This design was run with a modified .lib file in place of the original IHP SG13G2 PDK's. Gate delays, capacitances and power were changed (see the excerpt below), so these are not the results of the original IHP SG13G2. The PDK's .lef, .gds and wire RC files are unchanged.

--- src/rtl/_gcd_stein.sv ---
// Binary (Stein) GCD engine with start/busy/done handshake and a coprime flag.
// The number of iterations grows with WIDTH rather than with operand magnitude.
module _gcd_stein #(
  parameter int WIDTH = 8
) (
  input  logic             _clock,
  input  logic             _reset,
  input  logic             _start,
  input  logic [WIDTH-1:0] _num0,
  input  logic [WIDTH-1:0] _num1,
  output logic             _busy,
  output logic             _done,
  output logic [WIDTH-1:0] _greatest,
  output logic             _coprime
);

  localparam int KW = $clog2(WIDTH + 1);

  localparam logic [2:0] IDLE  = 3'd0;
  localparam logic [2:0] STRIP = 3'd1;
  localparam logic [2:0] RUN   = 3'd2;
  localparam logic [2:0] SHIFT = 3'd3;
  localparam logic [2:0] DONE  = 3'd4;

  logic [2:0]       state;
  logic [WIDTH-1:0] a;
  logic [WIDTH-1:0] b;
  logic [KW-1:0]    k;
  logic [WIDTH-1:0] scaled;

  // The result never exceeds the smaller operand, so restoring the common
  // powers of two cannot overflow WIDTH bits.
  assign scaled = a << k;

  always_ff @(posedge _clock) begin
    if (_reset) begin
      state    <= IDLE;
      a        <= '0;
      b        <= '0;
      k        <= '0;
      _greatest <= '0;
      _coprime  <= 1'b0;
    end else begin
      case (state)
        IDLE: begin
          if (_start) begin
            if (_num0 == '0 || _num1 == '0) begin
              _greatest <= _num0 | _num1;
              _coprime  <= (_num0 | _num1) == WIDTH'(1);
              state     <= DONE;
            end else begin
              a     <= _num0;
              b     <= _num1;
              k     <= '0;
              state <= STRIP;
            end
          end
        end
        STRIP: begin
          if (!a[0] && !b[0]) begin
            a <= a >> 1;
            b <= b >> 1;
            k <= k + 1'b1;
          end else begin
            state <= RUN;
          end
        end
        RUN: begin
          // Subtraction branches only run with both values odd, so the
          // difference is even and the shift drops no information.
          if (a == b)
            state <= SHIFT;
          else if (!a[0])
            a <= a >> 1;
          else if (!b[0])
            b <= b >> 1;
          else if (a > b)
            a <= (a - b) >> 1;
          else
            b <= (b - a) >> 1;
        end
        SHIFT: begin
          _greatest <= scaled;
          _coprime  <= scaled == WIDTH'(1);
          state     <= DONE;
        end
        DONE: begin
          state <= IDLE;
        end
        default: begin
          state <= IDLE;
        end
      endcase
    end
  end

  assign _busy = state != IDLE;
  assign _done = state == DONE;

endmodule

--- config.mk ---
export PLATFORM = ihp-sg13g2
export DESIGN_NAME = _gcd_stein
export DESIGN_NICKNAME = d
export VERILOG_FILES = /design/src/rtl/_gcd_stein.sv
export SDC_FILE = /design/constraint.sdc
export NUM_CORES = 1
export LEC_CHECK = 0
export BUFFER_PORTS_ARGS = -buffer_cell sg13g2_buf_4
export CAP_MARGIN = 40
export CORE_MARGIN = 24
export CORE_UTILIZATION = 56
export CTS_BUF_LIST = sg13g2_buf_16
export CTS_CLUSTER_DIAMETER = 200
export CTS_CLUSTER_SIZE = 5
export DETAILED_ROUTE_END_ITERATION = 10
export GPL_ROUTABILITY_DRIVEN = 0
export LIB_FILES = /design/modified/sg13g2_stdcell_typ_1p20V_25C.lib
export PLACE_DENSITY = 0.79
export SETUP_SLACK_MARGIN = 0.4
export SLEW_MARGIN = 20
export SYNTH_ARGS = -nofsm -noshare
export SYNTH_HDL_FRONTEND = slang
export SYNTH_SLANG_ARGS = --single-unit
--- constraint.sdc ---
create_clock -name _clock -period 1.2 [get_ports _clock]
set_input_delay 0.12 -clock _clock [delete_from_list [all_inputs] [get_ports _clock]]
set_output_delay 0.12 -clock _clock [all_outputs]
set_load 0.02 [all_outputs]
--- ihp-sg13g2_excerpts/config.mk ---
# From ihp-sg13g2/config.mk (excerpt)
# The design's config.mk overrides what is set with ?=.
export DONT_USE_CELLS += \
sg13g2_lgcp_1 \
sg13g2_sighold \
sg13g2_slgcp_1 \
sg13g2_dfrbp_2
export IO_PLACER_V ?= Metal2
export IO_PLACER_H ?= Metal3
export MIN_ROUTING_LAYER    ?= Metal2
export MAX_ROUTING_LAYER    ?= Metal5
--- ihp-sg13g2_excerpts/tech.lef ---
# From ihp-sg13g2/lef/sg13g2_tech.lef (excerpt)
LAYER Metal1
  TYPE ROUTING ;
  DIRECTION HORIZONTAL ;
  PITCH 0.42 ;
  WIDTH 0.16 ;
END Metal1
LAYER Metal2
  TYPE ROUTING ;
  DIRECTION VERTICAL ;
  PITCH 0.48 ;
  WIDTH 0.20 ;
END Metal2
LAYER Metal3
  TYPE ROUTING ;
  DIRECTION HORIZONTAL ;
  PITCH 0.42 ;
  WIDTH 0.20 ;
END Metal3
LAYER Metal4
  TYPE ROUTING ;
  DIRECTION VERTICAL ;
  PITCH 0.48 ;
  WIDTH 0.20 ;
END Metal4
LAYER Metal5
  TYPE ROUTING ;
  DIRECTION HORIZONTAL ;
  PITCH 0.42 ;
  WIDTH 0.20 ;
END Metal5
# From ihp-sg13g2/lef/sg13g2_stdcell.lef (excerpt)
SITE CoreSite
  CLASS CORE ;
  SIZE 0.48 BY 3.78 ;
END CoreSite
--- ihp-sg13g2_excerpts/setRC.tcl ---
# From ihp-sg13g2/setRC.tcl (excerpt)
# Resistance in kohm and capacitance in pF, per um of wire. Final timing uses extracted values instead.
set_layer_rc -layer Metal2 -resistance 2.53519E-03 -capacitance 1.69121E-04
set_layer_rc -layer Metal3 -resistance 1.54329E-03 -capacitance 1.82832E-04
set_layer_rc -layer Metal4 -resistance 6.31424E-04 -capacitance 1.66454E-04
set_layer_rc -layer Metal5 -resistance 6.84051E-04 -capacitance 8.57431E-05
set_wire_rc -signal -resistance 2.07259E-03 -capacitance 1.73072E-04
set_wire_rc -clock -resistance 2.48603E-03 -capacitance 1.44812E-04
--- ihp-sg13g2_excerpts/modified/cells.lib ---
/* modified .lib: these are not the original PDK's values */
/* Excerpt of the modified library that the flow read. Cells: for some kinds of gate, the type with
   the most instances after synthesis of run 1. It also covers part of the worst setup path after
   layout of run 1. Delay tables are given for some arcs of that path, cut to the rows and columns
   near its slews and loads. Where several tables fit an arc's edges, the slowest sets its delay;
   tables that set no delay on this path are left out. The other tables are samples, cut to their
   first index points. Everything else is left out. */
/* /design/modified/sg13g2_stdcell_typ_1p20V_25C.lib (modified) */
library (sg13g2_stdcell_typ_1p20V_25C) {
  delay_model : table_lookup;
  capacitive_load_unit (1,pf);
  leakage_power_unit : "1pW";
  time_unit : "1ns";
  voltage_unit : "1V";
  input_threshold_pct_fall : 50;
  input_threshold_pct_rise : 50;
  nom_voltage : 1.2;
  output_threshold_pct_fall : 50;
  output_threshold_pct_rise : 50;
  slew_lower_threshold_pct_fall : 20;
  slew_lower_threshold_pct_rise : 20;
  slew_upper_threshold_pct_fall : 80;
  slew_upper_threshold_pct_rise : 80;
  power_lut_template (POWER_7x7ds1) {
    variable_1 : input_transition_time;
    variable_2 : total_output_net_capacitance;
  }
  lu_table_template (TIMING_DELAY_7x7ds1) {
    variable_1 : input_net_transition;
    variable_2 : total_output_net_capacitance;
  }
  power_lut_template (passive_POWER_7x1ds1) {
    variable_1 : input_transition_time;
  }
  cell (sg13g2_a21oi_1) {
    area : 9.072;
    cell_leakage_power : 100.74;
    pin (Y) {
      direction : "output";
      function : "!((A1*A2)+B1)";
      internal_power () {
        related_pin : "B1";
        rise_power (POWER_7x7ds1) {
          index_1 ("0.0186, 0.0966");
          index_2 ("0.001, 0.0234");
          values ( \
            "0.00244731, 0.00293559", \
            "0.00238244, 0.00266401" \
          );
        }
      }
    }
    pin (A1) {
      direction : "input";
      capacitance : 0.00229058;
    }
    pin (A2) {
      direction : "input";
      capacitance : 0.00231761;
    }
    pin (B1) {
      direction : "input";
      capacitance : 0.0021875;
    }
  }
  cell (sg13g2_a221oi_1) {
    area : 14.5152;
    pin (Y) {
      direction : "output";
      function : "!((A1*A2)+(B1*B2)+C1)";
      timing () {
        related_pin : "A2";
        timing_sense : negative_unate;
        timing_type : combinational;
        when : "(A1 * B1 * !B2 * !C1)";
        cell_rise (TIMING_DELAY_7x7ds1) {
          index_1 ("0.0186, 0.0966, 0.174");
          index_2 ("0.001, 0.0234");
          values ( \
            "0.0854071, 0.229161", \
            "0.107199, 0.251858", \
            "0.122004, 0.26872" \
          );
        }
      }
    }
    pin (A1) {
      direction : "input";
      capacitance : 0.00225458;
    }
    pin (A2) {
      direction : "input";
      capacitance : 0.00228188;
    }
    pin (B1) {
      direction : "input";
      capacitance : 0.00222264;
    }
    pin (B2) {
      direction : "input";
      capacitance : 0.00229565;
    }
    pin (C1) {
      direction : "input";
      capacitance : 0.00217048;
    }
  }
  cell (sg13g2_and2_1) {
    area : 9.072;
    cell_leakage_power : 64.6767;
    pin (X) {
      direction : "output";
      function : "(A*B)";
      timing () {
        related_pin : "A";
        timing_sense : positive_unate;
        timing_type : combinational;
        cell_rise (TIMING_DELAY_7x7ds1) {
          index_1 ("0.0186, 0.0966");
          index_2 ("0.001, 0.0234, 0.039");
          values ( \
            "0.0470712, 0.0959082, 0.126937", \
            "0.0699259, 0.119454, 0.150429" \
          );
        }
      }
    }
    pin (A) {
      direction : "input";
      capacitance : 0.00269511;
    }
    pin (B) {
      direction : "input";
      capacitance : 0.00268829;
    }
  }
  cell (sg13g2_buf_1) {
    area : 7.2576;
    cell_leakage_power : 51.849;
    pin (X) {
      direction : "output";
      function : "A";
      timing () {
        related_pin : "A";
        timing_sense : positive_unate;
        timing_type : combinational;
        cell_rise (TIMING_DELAY_7x7ds1) {
          index_1 ("0.0186, 0.0966");
          index_2 ("0.001, 0.0234");
          values ( \
            "0.0342936, 0.0795673", \
            "0.0572523, 0.102967" \
          );
        }
      }
    }
    pin (A) {
      direction : "input";
      capacitance : 0.00219549;
    }
  }
  cell (sg13g2_dfrbpq_1) {
    area : 48.9888;
    cell_leakage_power : 239.943;
    pin (Q) {
      direction : "output";
      function : "IQ";
      timing () {
        related_pin : "CLK";
        timing_sense : non_unate;
        timing_type : rising_edge;
        cell_rise (TIMING_DELAY_7x7ds1) {
          index_1 ("0.0186, 0.0966, 0.174");
          index_2 ("0.001, 0.0234, 0.039");
          values ( \
            "0.154749, 0.21934, 0.262223", \
            "0.191944, 0.257105, 0.300103", \
            "0.217356, 0.282398, 0.325384" \
          );
        }
      }
    }
    pin (CLK) {
      direction : "input";
      capacitance : 0.00254811;
      internal_power () {
        rise_power (passive_POWER_7x1ds1) {
          index_1 ("0.0186, 0.0966");
          values ( \
            "0.0177853, 0.0171634" \
          );
        }
      }
    }
    pin (D) {
      direction : "input";
      capacitance : 0.00130605;
    }
    pin (RESET_B) {
      direction : "input";
      capacitance : 0.00467973;
    }
    ff (IQ,IQN) {
      clear : "RESET_B'";
      clocked_on : "CLK";
      next_state : "D";
    }
  }
  cell (sg13g2_inv_1) {
    area : 5.4432;
    cell_leakage_power : 63.0032;
    pin (Y) {
      direction : "output";
      function : "!(A)";
      timing () {
        related_pin : "A";
        timing_sense : negative_unate;
        timing_type : combinational;
        cell_rise (TIMING_DELAY_7x7ds1) {
          index_1 ("0.0186, 0.0966, 0.174");
          index_2 ("0.001, 0.0234");
          values ( \
            "0.0127501, 0.0526361", \
            "0.0246967, 0.078975", \
            "0.0306648, 0.0998386" \
          );
        }
      }
    }
    pin (A) {
      direction : "input";
      capacitance : 0.00341227;
    }
  }
  cell (sg13g2_mux2_1) {
    area : 18.144;
    cell_leakage_power : 120.706;
    pin (X) {
      direction : "output";
      function : "(!S*A0)+(S*A1)";
      timing () {
        related_pin : "A0";
        timing_sense : positive_unate;
        timing_type : combinational;
        cell_rise (TIMING_DELAY_7x7ds1) {
          index_1 ("0.0186, 0.0966");
          index_2 ("0.001, 0.0234, 0.039");
          values ( \
            "0.0583219, 0.110455, 0.143224", \
            "0.0845385, 0.136917, 0.169757" \
          );
        }
      }
    }
    pin (A0) {
      direction : "input";
      capacitance : 0.00228005;
    }
    pin (A1) {
      direction : "input";
      capacitance : 0.00236538;
    }
    pin (S) {
      direction : "input";
      capacitance : 0.00414125;
    }
  }
  cell (sg13g2_nand2_1) {
    area : 7.2576;
    cell_leakage_power : 75.5584;
    pin (Y) {
      direction : "output";
      function : "!(A*B)";
      internal_power () {
        related_pin : "B";
        rise_power (POWER_7x7ds1) {
          index_1 ("0.0186, 0.0966");
          index_2 ("0.001, 0.0234, 0.039");
          values ( \
            "0.00333758, 0.00359002, 0.00354779", \
            "0.00307656, 0.0033571, 0.003366" \
          );
        }
      }
    }
    pin (A) {
      direction : "input";
      capacitance : 0.00282821;
    }
    pin (B) {
      direction : "input";
      capacitance : 0.00291856;
    }
  }
  cell (sg13g2_nand2_2) {
    area : 10.8864;
    pin (Y) {
      direction : "output";
      function : "!(A*B)";
      timing () {
        related_pin : "B";
        timing_sense : negative_unate;
        timing_type : combinational;
        cell_fall (TIMING_DELAY_7x7ds1) {
          index_1 ("0.0186, 0.0966");
          index_2 ("0.001, 0.0468, 0.078");
          values ( \
            "0.0342106, 0.135849, 0.203671", \
            "0.0585026, 0.173556, 0.242108" \
          );
        }
      }
    }
    pin (A) {
      direction : "input";
      capacitance : 0.00547979;
    }
    pin (B) {
      direction : "input";
      capacitance : 0.00559887;
    }
  }
  cell (sg13g2_nor2_1) {
    area : 7.2576;
    cell_leakage_power : 65.5096;
    pin (Y) {
      direction : "output";
      function : "!(A+B)";
    }
    pin (A) {
      direction : "input";
      capacitance : 0.00255417;
    }
    pin (B) {
      direction : "input";
      capacitance : 0.00245201;
    }
  }
  cell (sg13g2_nor3_2) {
    area : 16.3296;
    pin (Y) {
      direction : "output";
      function : "!(A+B+C)";
      timing () {
        related_pin : "B";
        timing_sense : negative_unate;
        timing_type : combinational;
        cell_fall (TIMING_DELAY_7x7ds1) {
          index_1 ("0.0966, 0.174");
          index_2 ("0.001, 0.0468, 0.078");
          values ( \
            "0.0524824, 0.12465, 0.161466", \
            "0.0674156, 0.160079, 0.202859" \
          );
        }
      }
    }
    pin (A) {
      direction : "input";
      capacitance : 0.00483814;
    }
    pin (B) {
      direction : "input";
      capacitance : 0.00483151;
    }
    pin (C) {
      direction : "input";
      capacitance : 0.00468035;
    }
  }
  cell (sg13g2_o21ai_1) {
    area : 9.072;
    cell_leakage_power : 84.8488;
    pin (Y) {
      direction : "output";
      function : "!((A1+A2)*B1)";
      timing () {
        related_pin : "A2";
        timing_sense : negative_unate;
        timing_type : combinational;
        cell_rise (TIMING_DELAY_7x7ds1) {
          index_1 ("0.0186, 0.0966");
          index_2 ("0.001, 0.0234");
          values ( \
            "0.0602383, 0.222855", \
            "0.0905343, 0.259552" \
          );
        }
      }
    }
    pin (A1) {
      direction : "input";
      capacitance : 0.00289953;
    }
    pin (A2) {
      direction : "input";
      capacitance : 0.00287292;
    }
    pin (B1) {
      direction : "input";
      capacitance : 0.00276028;
    }
  }
  cell (sg13g2_or2_1) {
    area : 9.072;
    cell_leakage_power : 55.1496;
    pin (X) {
      direction : "output";
      function : "(A+B)";
      timing () {
        related_pin : "A";
        timing_sense : positive_unate;
        timing_type : combinational;
        cell_rise (TIMING_DELAY_7x7ds1) {
          index_1 ("0.0186, 0.0966");
          index_2 ("0.001, 0.0234, 0.039");
          values ( \
            "0.0417114, 0.0905323, 0.122673", \
            "0.0692125, 0.118421, 0.1506" \
          );
        }
      }
    }
    pin (A) {
      direction : "input";
      capacitance : 0.00229594;
    }
    pin (B) {
      direction : "input";
      capacitance : 0.00213632;
    }
  }
  cell (sg13g2_tiehi) {
    area : 7.2576;
    cell_leakage_power : 44.1302;
    pin (L_HI) {
      direction : "output";
      function : "1";
    }
  }
  cell (sg13g2_xor2_1) {
    area : 14.5152;
    cell_leakage_power : 129.372;
    pin (X) {
      direction : "output";
      function : "(A^B)";
      timing () {
        related_pin : "B";
        timing_sense : non_unate;
        timing_type : combinational;
        cell_fall (TIMING_DELAY_7x7ds1) {
          index_1 ("0.0186, 0.0966");
          index_2 ("0.001, 0.0234");
          values ( \
            "0.0394343, 0.135493", \
            "0.0690967, 0.177891" \
          );
        }
      }
    }
    pin (A) {
      direction : "input";
      capacitance : 0.00540055;
    }
    pin (B) {
      direction : "input";
      capacitance : 0.00482747;
    }
  }
}
(results with the modified .lib)
Cells and area after synthesis of run 1, for the excerpt's cell types
{"cell": "nand2_1", "count": 44, "total_area_um2": 319.3}
{"cell": "nor2_1", "count": 42, "total_area_um2": 304.8}
{"cell": "a21oi_1", "count": 38, "total_area_um2": 344.7}
{"cell": "o21ai_1", "count": 33, "total_area_um2": 299.4}
{"cell": "dfrbpq_1", "count": 32, "total_area_um2": 1567.6}
{"cell": "buf_1", "count": 23, "total_area_um2": 166.9}
{"cell": "inv_1", "count": 21, "total_area_um2": 114.3}
{"cell": "a221oi_1", "count": 20, "total_area_um2": 290.3}
{"cell": "xor2_1", "count": 12, "total_area_um2": 174.2}
{"cell": "and2_1", "count": 12, "total_area_um2": 108.9}
{"cell": "or2_1", "count": 9, "total_area_um2": 81.6}
{"cell": "mux2_1", "count": 8, "total_area_um2": 145.2}
{"cell": "nor3_2", "count": 2, "total_area_um2": 32.7}
{"cell": "nand2_2", "count": 1, "total_area_um2": 10.9}
{"cell": "tiehi", "count": 1, "total_area_um2": 7.3}
{"cell": "other types (23)", "count": 137, "total_area_um2": 1683.4}
{"cell": "total", "count": 435, "total_area_um2": 5651.5}

Slew, load and delay along the final worst setup path of run 1
Loads are pin plus wire capacitance. Wire resistance can move a delay away from a plain table lookup.
{"block": "layout_launch", "path_kind": "reg2reg", "launch_clock_arrival_ns": 0.1066}
{"cell": "dfrbpq_1", "pins": "CLK to Q", "edges": "rise to rise", "wire_delay_in_ns": 0.0000, "input_transition_ns": 0.0138, "load_cap_pF": 0.0143, "arc_delay_ns": 0.1907, "out_arrival_ns": 0.2973}
{"cell": "xor2_1", "pins": "B to X", "edges": "rise to fall", "wire_delay_in_ns": 0.0001, "input_transition_ns": 0.0658, "load_cap_pF": 0.0192, "arc_delay_ns": 0.1413, "out_arrival_ns": 0.4387}
{"cell": "nor4_2", "pins": "A to Y", "edges": "fall to rise", "wire_delay_in_ns": 0.0002, "input_transition_ns": 0.1310, "load_cap_pF": 0.0150, "arc_delay_ns": 0.2265, "out_arrival_ns": 0.6655}
{"cell": "nand2_2", "pins": "A to Y", "edges": "rise to fall", "wire_delay_in_ns": 0.0002, "input_transition_ns": 0.1852, "load_cap_pF": 0.0161, "arc_delay_ns": 0.1127, "out_arrival_ns": 0.7784}
{"cell": "buf_1", "pins": "A to X", "edges": "fall to fall", "wire_delay_in_ns": 0.0003, "input_transition_ns": 0.0853, "load_cap_pF": 0.0116, "arc_delay_ns": 0.0740, "out_arrival_ns": 0.8527}
{"cell": "o21ai_1", "pins": "A2 to Y", "edges": "fall to rise", "wire_delay_in_ns": 0.0002, "input_transition_ns": 0.0316, "load_cap_pF": 0.0072, "arc_delay_ns": 0.1104, "out_arrival_ns": 0.9633}
{"cell": "buf_2", "pins": "A to X", "edges": "rise to rise", "wire_delay_in_ns": 0.0001, "input_transition_ns": 0.1086, "load_cap_pF": 0.0164, "arc_delay_ns": 0.0836, "out_arrival_ns": 1.0469}
{"cell": "buf_1", "pins": "A to X", "edges": "rise to rise", "wire_delay_in_ns": 0.0004, "input_transition_ns": 0.0320, "load_cap_pF": 0.0123, "arc_delay_ns": 0.0610, "out_arrival_ns": 1.1083}
{"cell": "nand2_2", "pins": "B to Y", "edges": "rise to fall", "wire_delay_in_ns": 0.0002, "input_transition_ns": 0.0403, "load_cap_pF": 0.0120, "arc_delay_ns": 0.0661, "out_arrival_ns": 1.1747}
{"cell": "a221oi_1", "pins": "A2 to Y", "edges": "fall to rise", "wire_delay_in_ns": 0.0002, "input_transition_ns": 0.0541, "load_cap_pF": 0.0137, "arc_delay_ns": 0.1768, "out_arrival_ns": 1.3516}
{"cell": "nor3_2", "pins": "B to Y", "edges": "rise to fall", "wire_delay_in_ns": 0.0003, "input_transition_ns": 0.1652, "load_cap_pF": 0.0075, "arc_delay_ns": 0.0786, "out_arrival_ns": 1.4305}
{"cell": "a21oi_2", "pins": "A1 to Y", "edges": "fall to rise", "wire_delay_in_ns": 0.0001, "input_transition_ns": 0.0497, "load_cap_pF": 0.0074, "arc_delay_ns": 0.0518, "out_arrival_ns": 1.4824}
{"block": "layout_capture", "t_arrival_ns": 1.4825, "t_required_ns": 1.1859, "path_slack_ns": -0.2967}

(results with the modified .lib)
==> results of run 1 <==
-- layer usage --
| layer | share of wire, % | track usage [%] |
|---|---|---|
| Metal2 | 37 | 33.2 |
| Metal3 | 37 | 18.8 |
| Metal4 | 25 | 4.29 |
| Metal5 | 1.8 | 0.0490 |
-- worst max-delay path, cell delays in order (launching register included) --
cell and delay (ps):
dfrbpq_1 190, xor2_1 140, nor4_2 230, nand2_2 110, buf_1 70, o21ai_1 110
buf_2 80, buf_1 60, nand2_2 70, a221oi_1 180, nor3_2 80, a21oi_2 50
-- layout by cell type, fill, tap and decap left out, drive strengths merged --
cell	netlist	routed
o21ai	33	33
and2	12	12
a21oi	39	39
nand4	4	4
mux2	8	8
and4	2	2
nand2	45	45
or3	3	3
a22oi	10	10
nand3	13	13
tiehi	1	32
buf	44	258
mux4	2	2
xor2	12	12
inv	21	27
or4	3	3
nor4	15	15
nand2b	14	14
or2	10	10
a21o	7	7
and3	2	2
xnor2	8	8
nor2	43	43
dfrbpq	32	32
a221oi	20	20
nor2b	14	14
nor3	18	18
-- layout make-up --
class	count	area [µm²]
fillers	194	635
inverters	21	122
flip-flops and latches	32	1590
tie cells	32	232
multi-input cells	337	3890
repair buffers	249	2570
clock inverters	6	32.7
clock buffers	9	408
-- worst paths after layout --
path,start,end,slack (ps),depth (start not counted)
hold reg to reg,_greatest[3],_greatest[3],290,2
setup / recovery,b[5],b[5],-300,11
hold / removal,_num0[7],a[7],210,3
setup reg to reg,b[5],b[5],-300,11
-- report_power, final --
part           switching, mW  total (mW)  internal, mW
sequential             0.181        3.20          3.02
combinational           3.70        7.35          3.65
clock                  0.469        1.81          1.34
total                   4.35        12.4          8.02
-- flip-flops by register name, summed over array words and instances, names as in the netlist --
signal	cells
_coprime	1
_greatest	8
a	8
b	8
k	4
state	3
-- cell usage after synthesis, drive strengths merged, types with 12 or more instances --
cell and number:
o21ai 33, nand2b 14, nor2 43, nand3 13, inv 21, nor3 18, dfrbpq 32, nor2b 14
a221oi 20, xor2 12, and2 12, buf 44, nand2 45, nor4 15, a21oi 39
-- cell families (layout without fill, tap and decap cells) --
family                    Yosys count  in the layout  share of synthesized area [%]
AOI/OAI and AO/OA                 109            109                           20.3
buffers and inverters              65            285                           10.9
other                               1             32                          0.128
muxes                              10             10                           3.92
and+or+nand+nor                   198            198                           31.9
DFF                                32             32                           27.7
xor gates and xnor gates           20             20                           5.14
-- what timing repair did --
item	in CTS	in global routing
setup buffers	81	26
gates resized for setup	102	63
endpoints found under the setup margin	32	34
pin swaps	48	33
-- metrics by stage --
step	setup WS [ps]	setup TNS, ps	hold slack [ps]	total power, mW
after floorplan	2.91	0	214	6.57
after global placement	-47.7	-160	266	7.60
after detailed placement	-101	-422	272	7.71
after CTS	-39.1	-166	184	10.6
after global routing	-345	-5500	198	12.7
final	-297	-4250	213	12.4
==> metrics.md, run 1 <==
| Metric | Value |
|---|---|
| Chip Width | 148 µm |
| GRT overflow | 0 |
| Hold crit path type | in -> reg |
| Final Hold Vio Count | 0 |
| Metal3 wire len | 9560 µm |
| Worst-path clk slew | 10 ps |
| Initial DRC Count | 898 |
| Yosys top cell by area | dfrbpq_1 |
| PD cells | 1400 nW/µm² |
| CTS tree | built |
| Metal4 Routed Length | 6460 µm |
| First-pass GRT wire length | 32700 µm |
| Boundary Pins | 30 |
| CTS Sinks | 32 |
| Worst-Skew Late Latency | 110 ps |
| Critical path class | reg -> reg |
| # DRC | 0 |
| Initial core utilization | 59.6% |
| Root Buffer | buf_16 |
| Vias | 5300 |
| Synthesized cell area | 5650 µm² |
| Synth cell types | 38 |
| WL final | 26100 µm |
| Drt pass-1 iters | 5 |
| Hold Buf Count CTS | 0 |
| Max clock buf depth | 2 |
| Yosys reg bits | 32 |
| Critical path required time | 1190 ps |
| Routed length on Metal2 | 9600 µm |
| CP Data Arrival Time | 1480 ps |
| Min cycle time layout | 1500 ps |
| Top_reg_cell synth | dfrbpq_1 |
| Part of the Yosys area used for sequential elements | 27.7% |
| Port Buffers | 29 |
| Core area | 9480 µm² |
| Synthesized instance count | 435 |
| Max Fclk | 668 MHz |
| Max-fanout violation count | 0 |
| Die H | 148 µm |
| Outcome | finished with violations |
| Critical path launch point type | register |
| Share of cells above drive strength 1 | 32.8% |
| Leak pwr | 88.5 nW |
| Max Slew Vio Count | 0 |
| Crit Path Max Fanout | 3 |
| Area delta synth->final | 56.5% |
| Num rows | 25 |
| Vias in the first global route | 4491 |
| Vias per cell | 7.73 |
| Rel. slew slack | 90.4% |
| Failing checks | negative setup slack |
| Crit end category | register |
| DP Cell Count | 564 |
| Slew @ Worst Pin | 242 ps |
| Mean area per synthesized cell | 13.0 µm² |
| H-tree Lvls | 3 |
| Final worst-path cycle share | 125% |
| CTS Buf Count | 9 |
| RSZ-0062 raised after global routing | yes |
| Tap cells | 0 |
| Worst VDD drop | 15.4 mV |
| Ys Warns | 1 |
| Avg WL per Cell | 38.0 µm |
| Final nets | 701 |
| Largest net degree at the start of global routing | 9 |
| Post-DP HPWL | 11700 µm |
| # setup viols final | 23 |
| Max Cap Viol | 0 |
| Post-DP Area | 6750 µm² |
| Total track usage | 13.5% |
| Post-Route Skew | 4.97 ps |
| Post-layout util | 93.3% |
| Die Footprint | 22000 µm² |
| Non-Filler Instances | 686 |
| Synth top area share | 27.7% |
| Remaining antenna violation count | 0 |
| Setup WS post-layout | -297 ps |
| Synth area leaders | dfrbpq_1 (28%), a21oi_1 (6.1%), nand2_1 (5.7%) |
| Initial antenna violation count | 0 |
| Finished Cell Area | 8850 µm² |
| Antenna cells | 0 |
No activity file was read; power rests on OpenSTA's default activity.
==> run 2, diff against run 1 <==
--- a/config.mk
+++ b/config.mk
@@ -17,6 +17,7 @@
 export LIB_FILES = /design/modified/sg13g2_stdcell_typ_1p20V_25C.lib
 export PLACE_DENSITY = 0.79
 export SETUP_SLACK_MARGIN = 0.4
+export SKIP_LAST_GASP = 1
 export SLEW_MARGIN = 20
 export SYNTH_ARGS = -nofsm -noshare
 export SYNTH_HDL_FRONTEND = slang
(results with the modified .lib)
==> run 2 against run 1 <==
Compared with the run above:
- the run still ends with negative setup slack unresolved
- sequential cell count did not move
- wire length is 5.1% lower
- worst hold slack better by 6.3 ps
- die area did not move
- worst setup slack better by 58 ps
- cell area fell by 2.0%
- utilization is 1.9 points lower
- clock-buffer cell count stayed put
- global-route usage fell by 0.95 points
- maximum frequency rose by 4.1%
- register-to-register slack improved by 60 ps
- combinational power is 3.9% lower
==> metrics.md, run 2 (synthesis gave the netlist of run 1 again) <==
| Metric | Value |
|---|---|
| Outcome | finished with violations |
| Failing checks | negative setup slack |
| CP Data Arrival Time | 1420 ps (-60 ps) |
| Worst hold endpoint | a[7] |
| Slew @ Worst Pin | 253 ps (+10.9 ps) |
| Crit Path Max Fanout | 4 (+1) |
| Worst-Skew Late Latency | 110 ps (about the same) |
| RSZ-0062 raised after global routing | yes |
| # DRC | 0 (unchanged) |
| Total track usage | 12.6% (-0.95 points) |
| Remaining antenna violation count | 0 (unchanged) |
| CP top delay family | simple AND/OR/NAND/NOR gates |
| Port Buffers | 29 (unchanged) |
| Slowest stage cell, crit path | dfrbpq_2 |
| Post-DP HPWL | 11700 µm (unchanged) |
| Rel. slew slack | 89.9% (-0.44 points) |
| GRT Metal4 Usage | 3.28% (-1.0 points) |
| Post-Route Skew | 4.49 ps (-0.487 ps) |
| Tap cells | 0 (unchanged) |
| R2r endpoint | a[4] |
| Worst path cell trace | xor2_1 -> buf_2 -> nor4_2 -> nand2_2 -> o21ai_1 -> nor2b_2 -> a21oi_2 -> buf_1 -> buf_1 -> o21ai_1 -> a21oi_1 |
| Max Slew Vio Count | 0 (unchanged) |
| R2r startpoint | a[1] |
| Crit path largest cell delay | 180 ps (-50 ps) |
| GRT busiest layer | Metal2 |
| Vias in the first global route | 4381 (-2.4%) |
| Pre-CTS setup slack | -101 ps (unchanged) |
| Hold Buf Count CTS | 0 (unchanged) |
| Critical path class | reg -> reg |
| Area delta synth->final | 53.3% |
| CTS Buf Count | 9 (unchanged) |
| First-pass GRT wire length | 30800 µm (-6.0%) |
| Initial antenna violation count | 0 (unchanged) |
| WHS Path Cells | 3 (unchanged) |
| Max clock buf depth | 2 (unchanged) |
| Min cycle time layout | 1440 ps (-58.3 ps) |
| CTS Sinks | 32 (unchanged) |
| Top flop regs | _greatest (8), a (8), b (8) |
| DP Cell Count | 564 (unchanged) |
| Antenna cells | 0 (unchanged) |
| Worst VDD drop | 21.0 mV (+36%) |
| H-tree Lvls | 3 (unchanged) |
| GRT Metal3 Usage | 17.3% (-1.5 points) |
| Grt Metal2 use | 31.6% (-1.6 points) |
| Final nets | 703 (+0.29%) |
| Initial DRC Count | 846 (-5.8%) |
| Critical path required time | 1180 ps (about the same) |
| # setup viols final | 26 (+13%) |
| Setup TNS | -3320 ps (+936 ps) |
| Largest net degree at the start of global routing | 9 (unchanged) |
| Boundary Pins | 30 (unchanged) |
| Drt pass-1 iters | 5 (unchanged) |
| GRT overflow | 0 (unchanged) |
| Vias | 5173 (-2.4%) |
| Setup WS post-layout | -238 ps (+58.3 ps) |
| Initial core utilization | 59.6% (unchanged) |
| Die H | 148 µm (unchanged) |
| Die Footprint | 22000 µm² (unchanged) |
| Commonest non-fill, non-tap cells in the layout | buf_1 (152), buf_2 (50), buf_4 (34), o21ai_1 (33), tiehi (32) |
| PD cells | 1390 nW/µm² (-0.43%) |
| Max Cap Viol | 0 (unchanged) |
| Vias per cell | 7.52 (-2.7%) |
| Root Buffer | buf_16 |
| Avg WL per Cell | 36.0 µm (-5.4%) |
| Leak pwr | 90.3 nW (+2.0%) |
| WL final | 24800 µm (-5.1%) |
| Core area | 9480 µm² (unchanged) |
| Max-fanout violation count | 0 (unchanged) |
| Final Hold Vio Count | 0 (unchanged) |
| Critical path launch point type | register |
| Chip Width | 148 µm (unchanged) |
| Final worst-path cycle share | 120% (-4.9 points) |
| HP Start | _num0[7] |
| Max Fclk | 695 MHz (+4.1%) |
| Flop2flop setup slack | -240 ps (+60 ps) |
| Commonest non-fill, non-tap cell in the layout | buf_1 |
| Non-Filler Instances | 688 (+0.29%) |
| Worst-path clk slew | 10 ps (about the same) |
| R2R cell count | 11 (unchanged) |
| Hold crit path type | in -> reg |
| Num rows | 25 (unchanged) |
| Buf+Inv Stages, Crit Path | 3 (unchanged) |
| CTS tree | built |
| # fillers | 232 (+20%) |
| Crit end category | register |
| Share of cells above drive strength 1 | 31.7% (-1.1 points) |
run 2: repair_timing:
| item | CTS | global route |
|---|---|---|
| setup endpoints to repair | 32 | 34 |
| endpoints found under the hold margin | 0 | 0 |
| gates resized for setup | 87 | 59 |
| setup buffers | 81 | 28 |
| pin swaps | 45 | 41 |
| gates cloned | 0 | 0 |
run 2: power by group:
group          switching, mW  internal, mW  total (mW)
logic                   3.55          3.50        7.06
clock network          0.470          1.34        1.81
registers              0.168          3.03        3.20
run 2: cell type report:
class	count	area (µm²)	area share, %
sequential	32	1600	18.4
timing repair buffer	251	2430	28.0
inverter	21	123	1.42
tie	32	232	2.68
multi-input combinational	337	3850	44.4
clock inverter	6	32.7	0.377
clock buffer	9	408	4.71
run 2: worst max path at each step:
stage	slack [ps]	from	to	cells after the start
floorplan	3	a[7]	a[7]	11
detailed placement	-100	a[4]	b[6]	10
global route	-270	a[2]	a[4]	11
finish	-240	a[1]	a[4]	11
global placement	-50	b[2]	b[6]	10
CTS	-50	b[2]	b[6]	11
run 2: stage by stage:
step / area [µm²] / total power [mW] / utilization, % / hold WS (ps)
2_1_floorplan: 6050 / 6.57 / - / 214
6_report: 8670 / 12.1 / 91.4 / 220
3_3_place_gp: 6750 / 7.60 / 71.2 / 266
3_5_place_dp: 6750 / 7.71 / 71.2 / 272
4_1_cts: 8240 / 10.5 / 86.9 / 184
5_1_grt: 8670 / 12.4 / 91.4 / 205
run 2: worst reg2reg max path, delay by kind of cell (launching register included):
kind,cells,stage delay [ps]
AOI/OAI and AO/OA,4,410
xor gates and xnor gates,1,110
buffers and inverters,3,170
DFF,1,180
and+or+nand+nor,3,440
run 2: metal layers:
metal   routed length [µm]  part of all wire, %
Metal3                8920                   36
Metal2                9570                   39
Metal4                5800                   23
Metal5                 474                  1.9
==> run 3, diff against run 2 <==
--- a/config.mk
+++ b/config.mk
@@ -8,14 +8,13 @@
 export BUFFER_PORTS_ARGS = -buffer_cell sg13g2_buf_4
 export CAP_MARGIN = 40
 export CORE_MARGIN = 24
-export CORE_UTILIZATION = 56
+export CORE_UTILIZATION = 40
 export CTS_BUF_LIST = sg13g2_buf_16
 export CTS_CLUSTER_DIAMETER = 200
 export CTS_CLUSTER_SIZE = 5
 export DETAILED_ROUTE_END_ITERATION = 10
 export GPL_ROUTABILITY_DRIVEN = 0
 export LIB_FILES = /design/modified/sg13g2_stdcell_typ_1p20V_25C.lib
-export PLACE_DENSITY = 0.79
 export SETUP_SLACK_MARGIN = 0.4
 export SKIP_LAST_GASP = 1
 export SLEW_MARGIN = 20
(results with the modified .lib)
==> run 3 against run 2 <==
Compared with the run above:
- the flow still finishes with violations (negative setup slack)
- cell area down 3.3%
- clock skew down 2.8 ps
- sequential cell count unchanged
- sequential share of layout area up 0.50 points
- maximum frequency up 2.3%
- utilization down 29 points
- non-clock buffer count down 33
- worst hold slack worse by 75 ps
- sequential power about the same
==> metrics.md, run 3 (synthesis gave the netlist of run 1 again) <==
| Metric | Value |
|---|---|
| Outcome | finished with violations |
| Failing checks | negative setup slack |
| Vias per cell | 6.16 (-18%) |
| Port Buffers | 29 (unchanged) |
| DP Cell Count | 563 (-0.18%) |
| Final nets | 670 (-4.7%) |
| # setup viols final | 18 (-31%) |
| Chip Width | 167 µm (+12%) |
| WL final | 17400 µm (-30%) |
| Critical path class | reg -> reg |
| Non-Filler Instances | 655 (-4.8%) |
| Core area | 13400 µm² (+42%) |
| First-pass GRT wire length | 25300 µm (-18%) |
| Drt pass-1 iters | 4 (-1) |
| CTS tree | built |
| WHS Path Cells | 2 (-1) |
| Initial core utilization | 42.0% (-18 points) |
| Boundary Pins | 30 (unchanged) |
| # fillers | 707 (+200%) |
| Max Fclk | 711 MHz (+2.3%) |
| Hold crit path type | in -> reg |
| CTS Buf Count | 9 (unchanged) |
| Max clock buf depth | 2 (unchanged) |
| Initial DRC Count | 437 (-48%) |
| Crit end category | register |
| Post-DP HPWL | 12500 µm (+7.1%) |
| Remaining antenna violation count | 0 (unchanged) |
| CP Data Arrival Time | 1390 ps (-30 ps) |
| Avg WL per Cell | 26.6 µm (-26%) |
| PD cells | 1320 nW/µm² (-5.1%) |
| Critical path required time | 1180 ps (about the same) |
| Total track usage | 7.82% (-4.8 points) |
| Final worst-path cycle share | 117% (-2.7 points) |
| Share of cells above drive strength 1 | 29.9% (-1.8 points) |
| Crit Path Max Fanout | 3 (-1) |
| Min cycle time layout | 1410 ps (-31.9 ps) |
| Commonest non-fill, non-tap cells in the layout | buf_1 (125), buf_2 (47), o21ai_1 (33), tiehi (32), buf_4 (31) |
| Leak pwr | 267 nW (+200%) |
| Rel. slew slack | 92.1% (+2.2 points) |
| Commonest non-fill, non-tap cell in the layout | buf_1 |
| Largest net degree at the start of global routing | 9 (unchanged) |
| Vias | 4036 (-22%) |
| Final Hold Vio Count | 0 (unchanged) |
| # DRC | 0 (unchanged) |
| Initial antenna violation count | 0 (unchanged) |
| Worst-Skew Late Latency | 100 ps (about the same) |
| Critical path launch point type | register |
| Power, Total | 11.1 mW (-8.2%) |
| CTS Sinks | 32 (unchanged) |
| Slew @ Worst Pin | 198 ps (-54.6 ps) |
| Area of the multi-input gates | 3800 µm² (-1.1%) |
| Max Cap Viol | 0 (unchanged) |
| Die Footprint | 27800 µm² (+26%) |
| Antenna cells | 0 (unchanged) |
| Num rows | 30 (+20%) |
| Post-Route Skew | 1.67 ps (-2.82 ps) |
| Worst VDD drop | 21.2 mV (+0.90%) |
| Die H | 167 µm (+12%) |
| GRT overflow | 0 (unchanged) |
| Max Slew Vio Count | 0 (unchanged) |
| RSZ-0062 raised after global routing | yes |
| Setup WS post-layout | -206 ps (+31.9 ps) |
| Root Buffer | buf_16 |
| Top flop regs | _greatest (8), a (8), b (8) |
| Area delta synth->final | 48.3% |
| Max-fanout violation count | 0 (unchanged) |
| Register Area | 1590 µm² (-0.68%) |
| R2R cell count | 13 (+2) |
| H-tree Lvls | 3 (unchanged) |
| Tap cells | 0 (unchanged) |
| Vias in the first global route | 3817 (-13%) |
| Worst-path clk slew | 10 ps (about the same) |
[run 3: path summary, 6_finish.rpt]
kind	slack [ps]	from	end
worst max register to register	-210	a[3]	state[0]
worst min register to register	270	_greatest[2]	_greatest[2]
worst max-delay path	-210	a[3]	state[0]
worst min-delay path	140	_reset	k[0]
[run 3: power breakdown]
part,internal [mW],switching [mW]
Clock,1.34,0.412
Sequential,3.01,0.165
Combinational,3.34,2.81
[run 3: area by class of cell]
type,instances,area share (%)
multi-input combinational,337,45.4
timing repair buffer,218,26.3
sequential,32,18.9
clock buffer,9,4.87
tie,32,2.77
inverter,21,1.39
clock inverter,6,0.390
[run 3: critical path, cell delays in order (launching register included)]
cell and delay [ps]:
dfrbpq_1 190, xor2_1 150, nor4_2 210, nand2_2 100, buf_1 70, o21ai_1 100, buf_2 80, buf_2 50
buf_1 40, buf_2 50, buf_2 40, buf_2 50, nand2_2 70, nor3_2 100
[run 3: routing by layer]
metal,GRT usage [%],wire length [µm],up-vias
Metal5,0,3,-
Metal4,0.493,1500,2
Metal3,12.8,7610,227
Metal2,18.7,8320,1854
Metal1,-,-,1953
[run 3: what timing repair did]
item | CTS | global route
pin swaps | 38 | 42
setup endpoints to repair | 32 | 33
gates resized for setup | 70 | 51
setup buffers | 51 | 26
hold buffers | 0 | 0
[run 3: metrics by stage]
stage	utilization (%)	hold WS (ps)	TNS, ps	setup slack [ps]	area [µm²]
floorplan	-	214	0	2.91	6050
global placement	50.3	252	-1280	-178	6770
detailed placement	50.3	255	-1410	-195	6770
CTS	58.8	138	-908	-117	7900
global route	62.3	135	-3530	-251	8380
finish	62.3	145	-2550	-206	8380
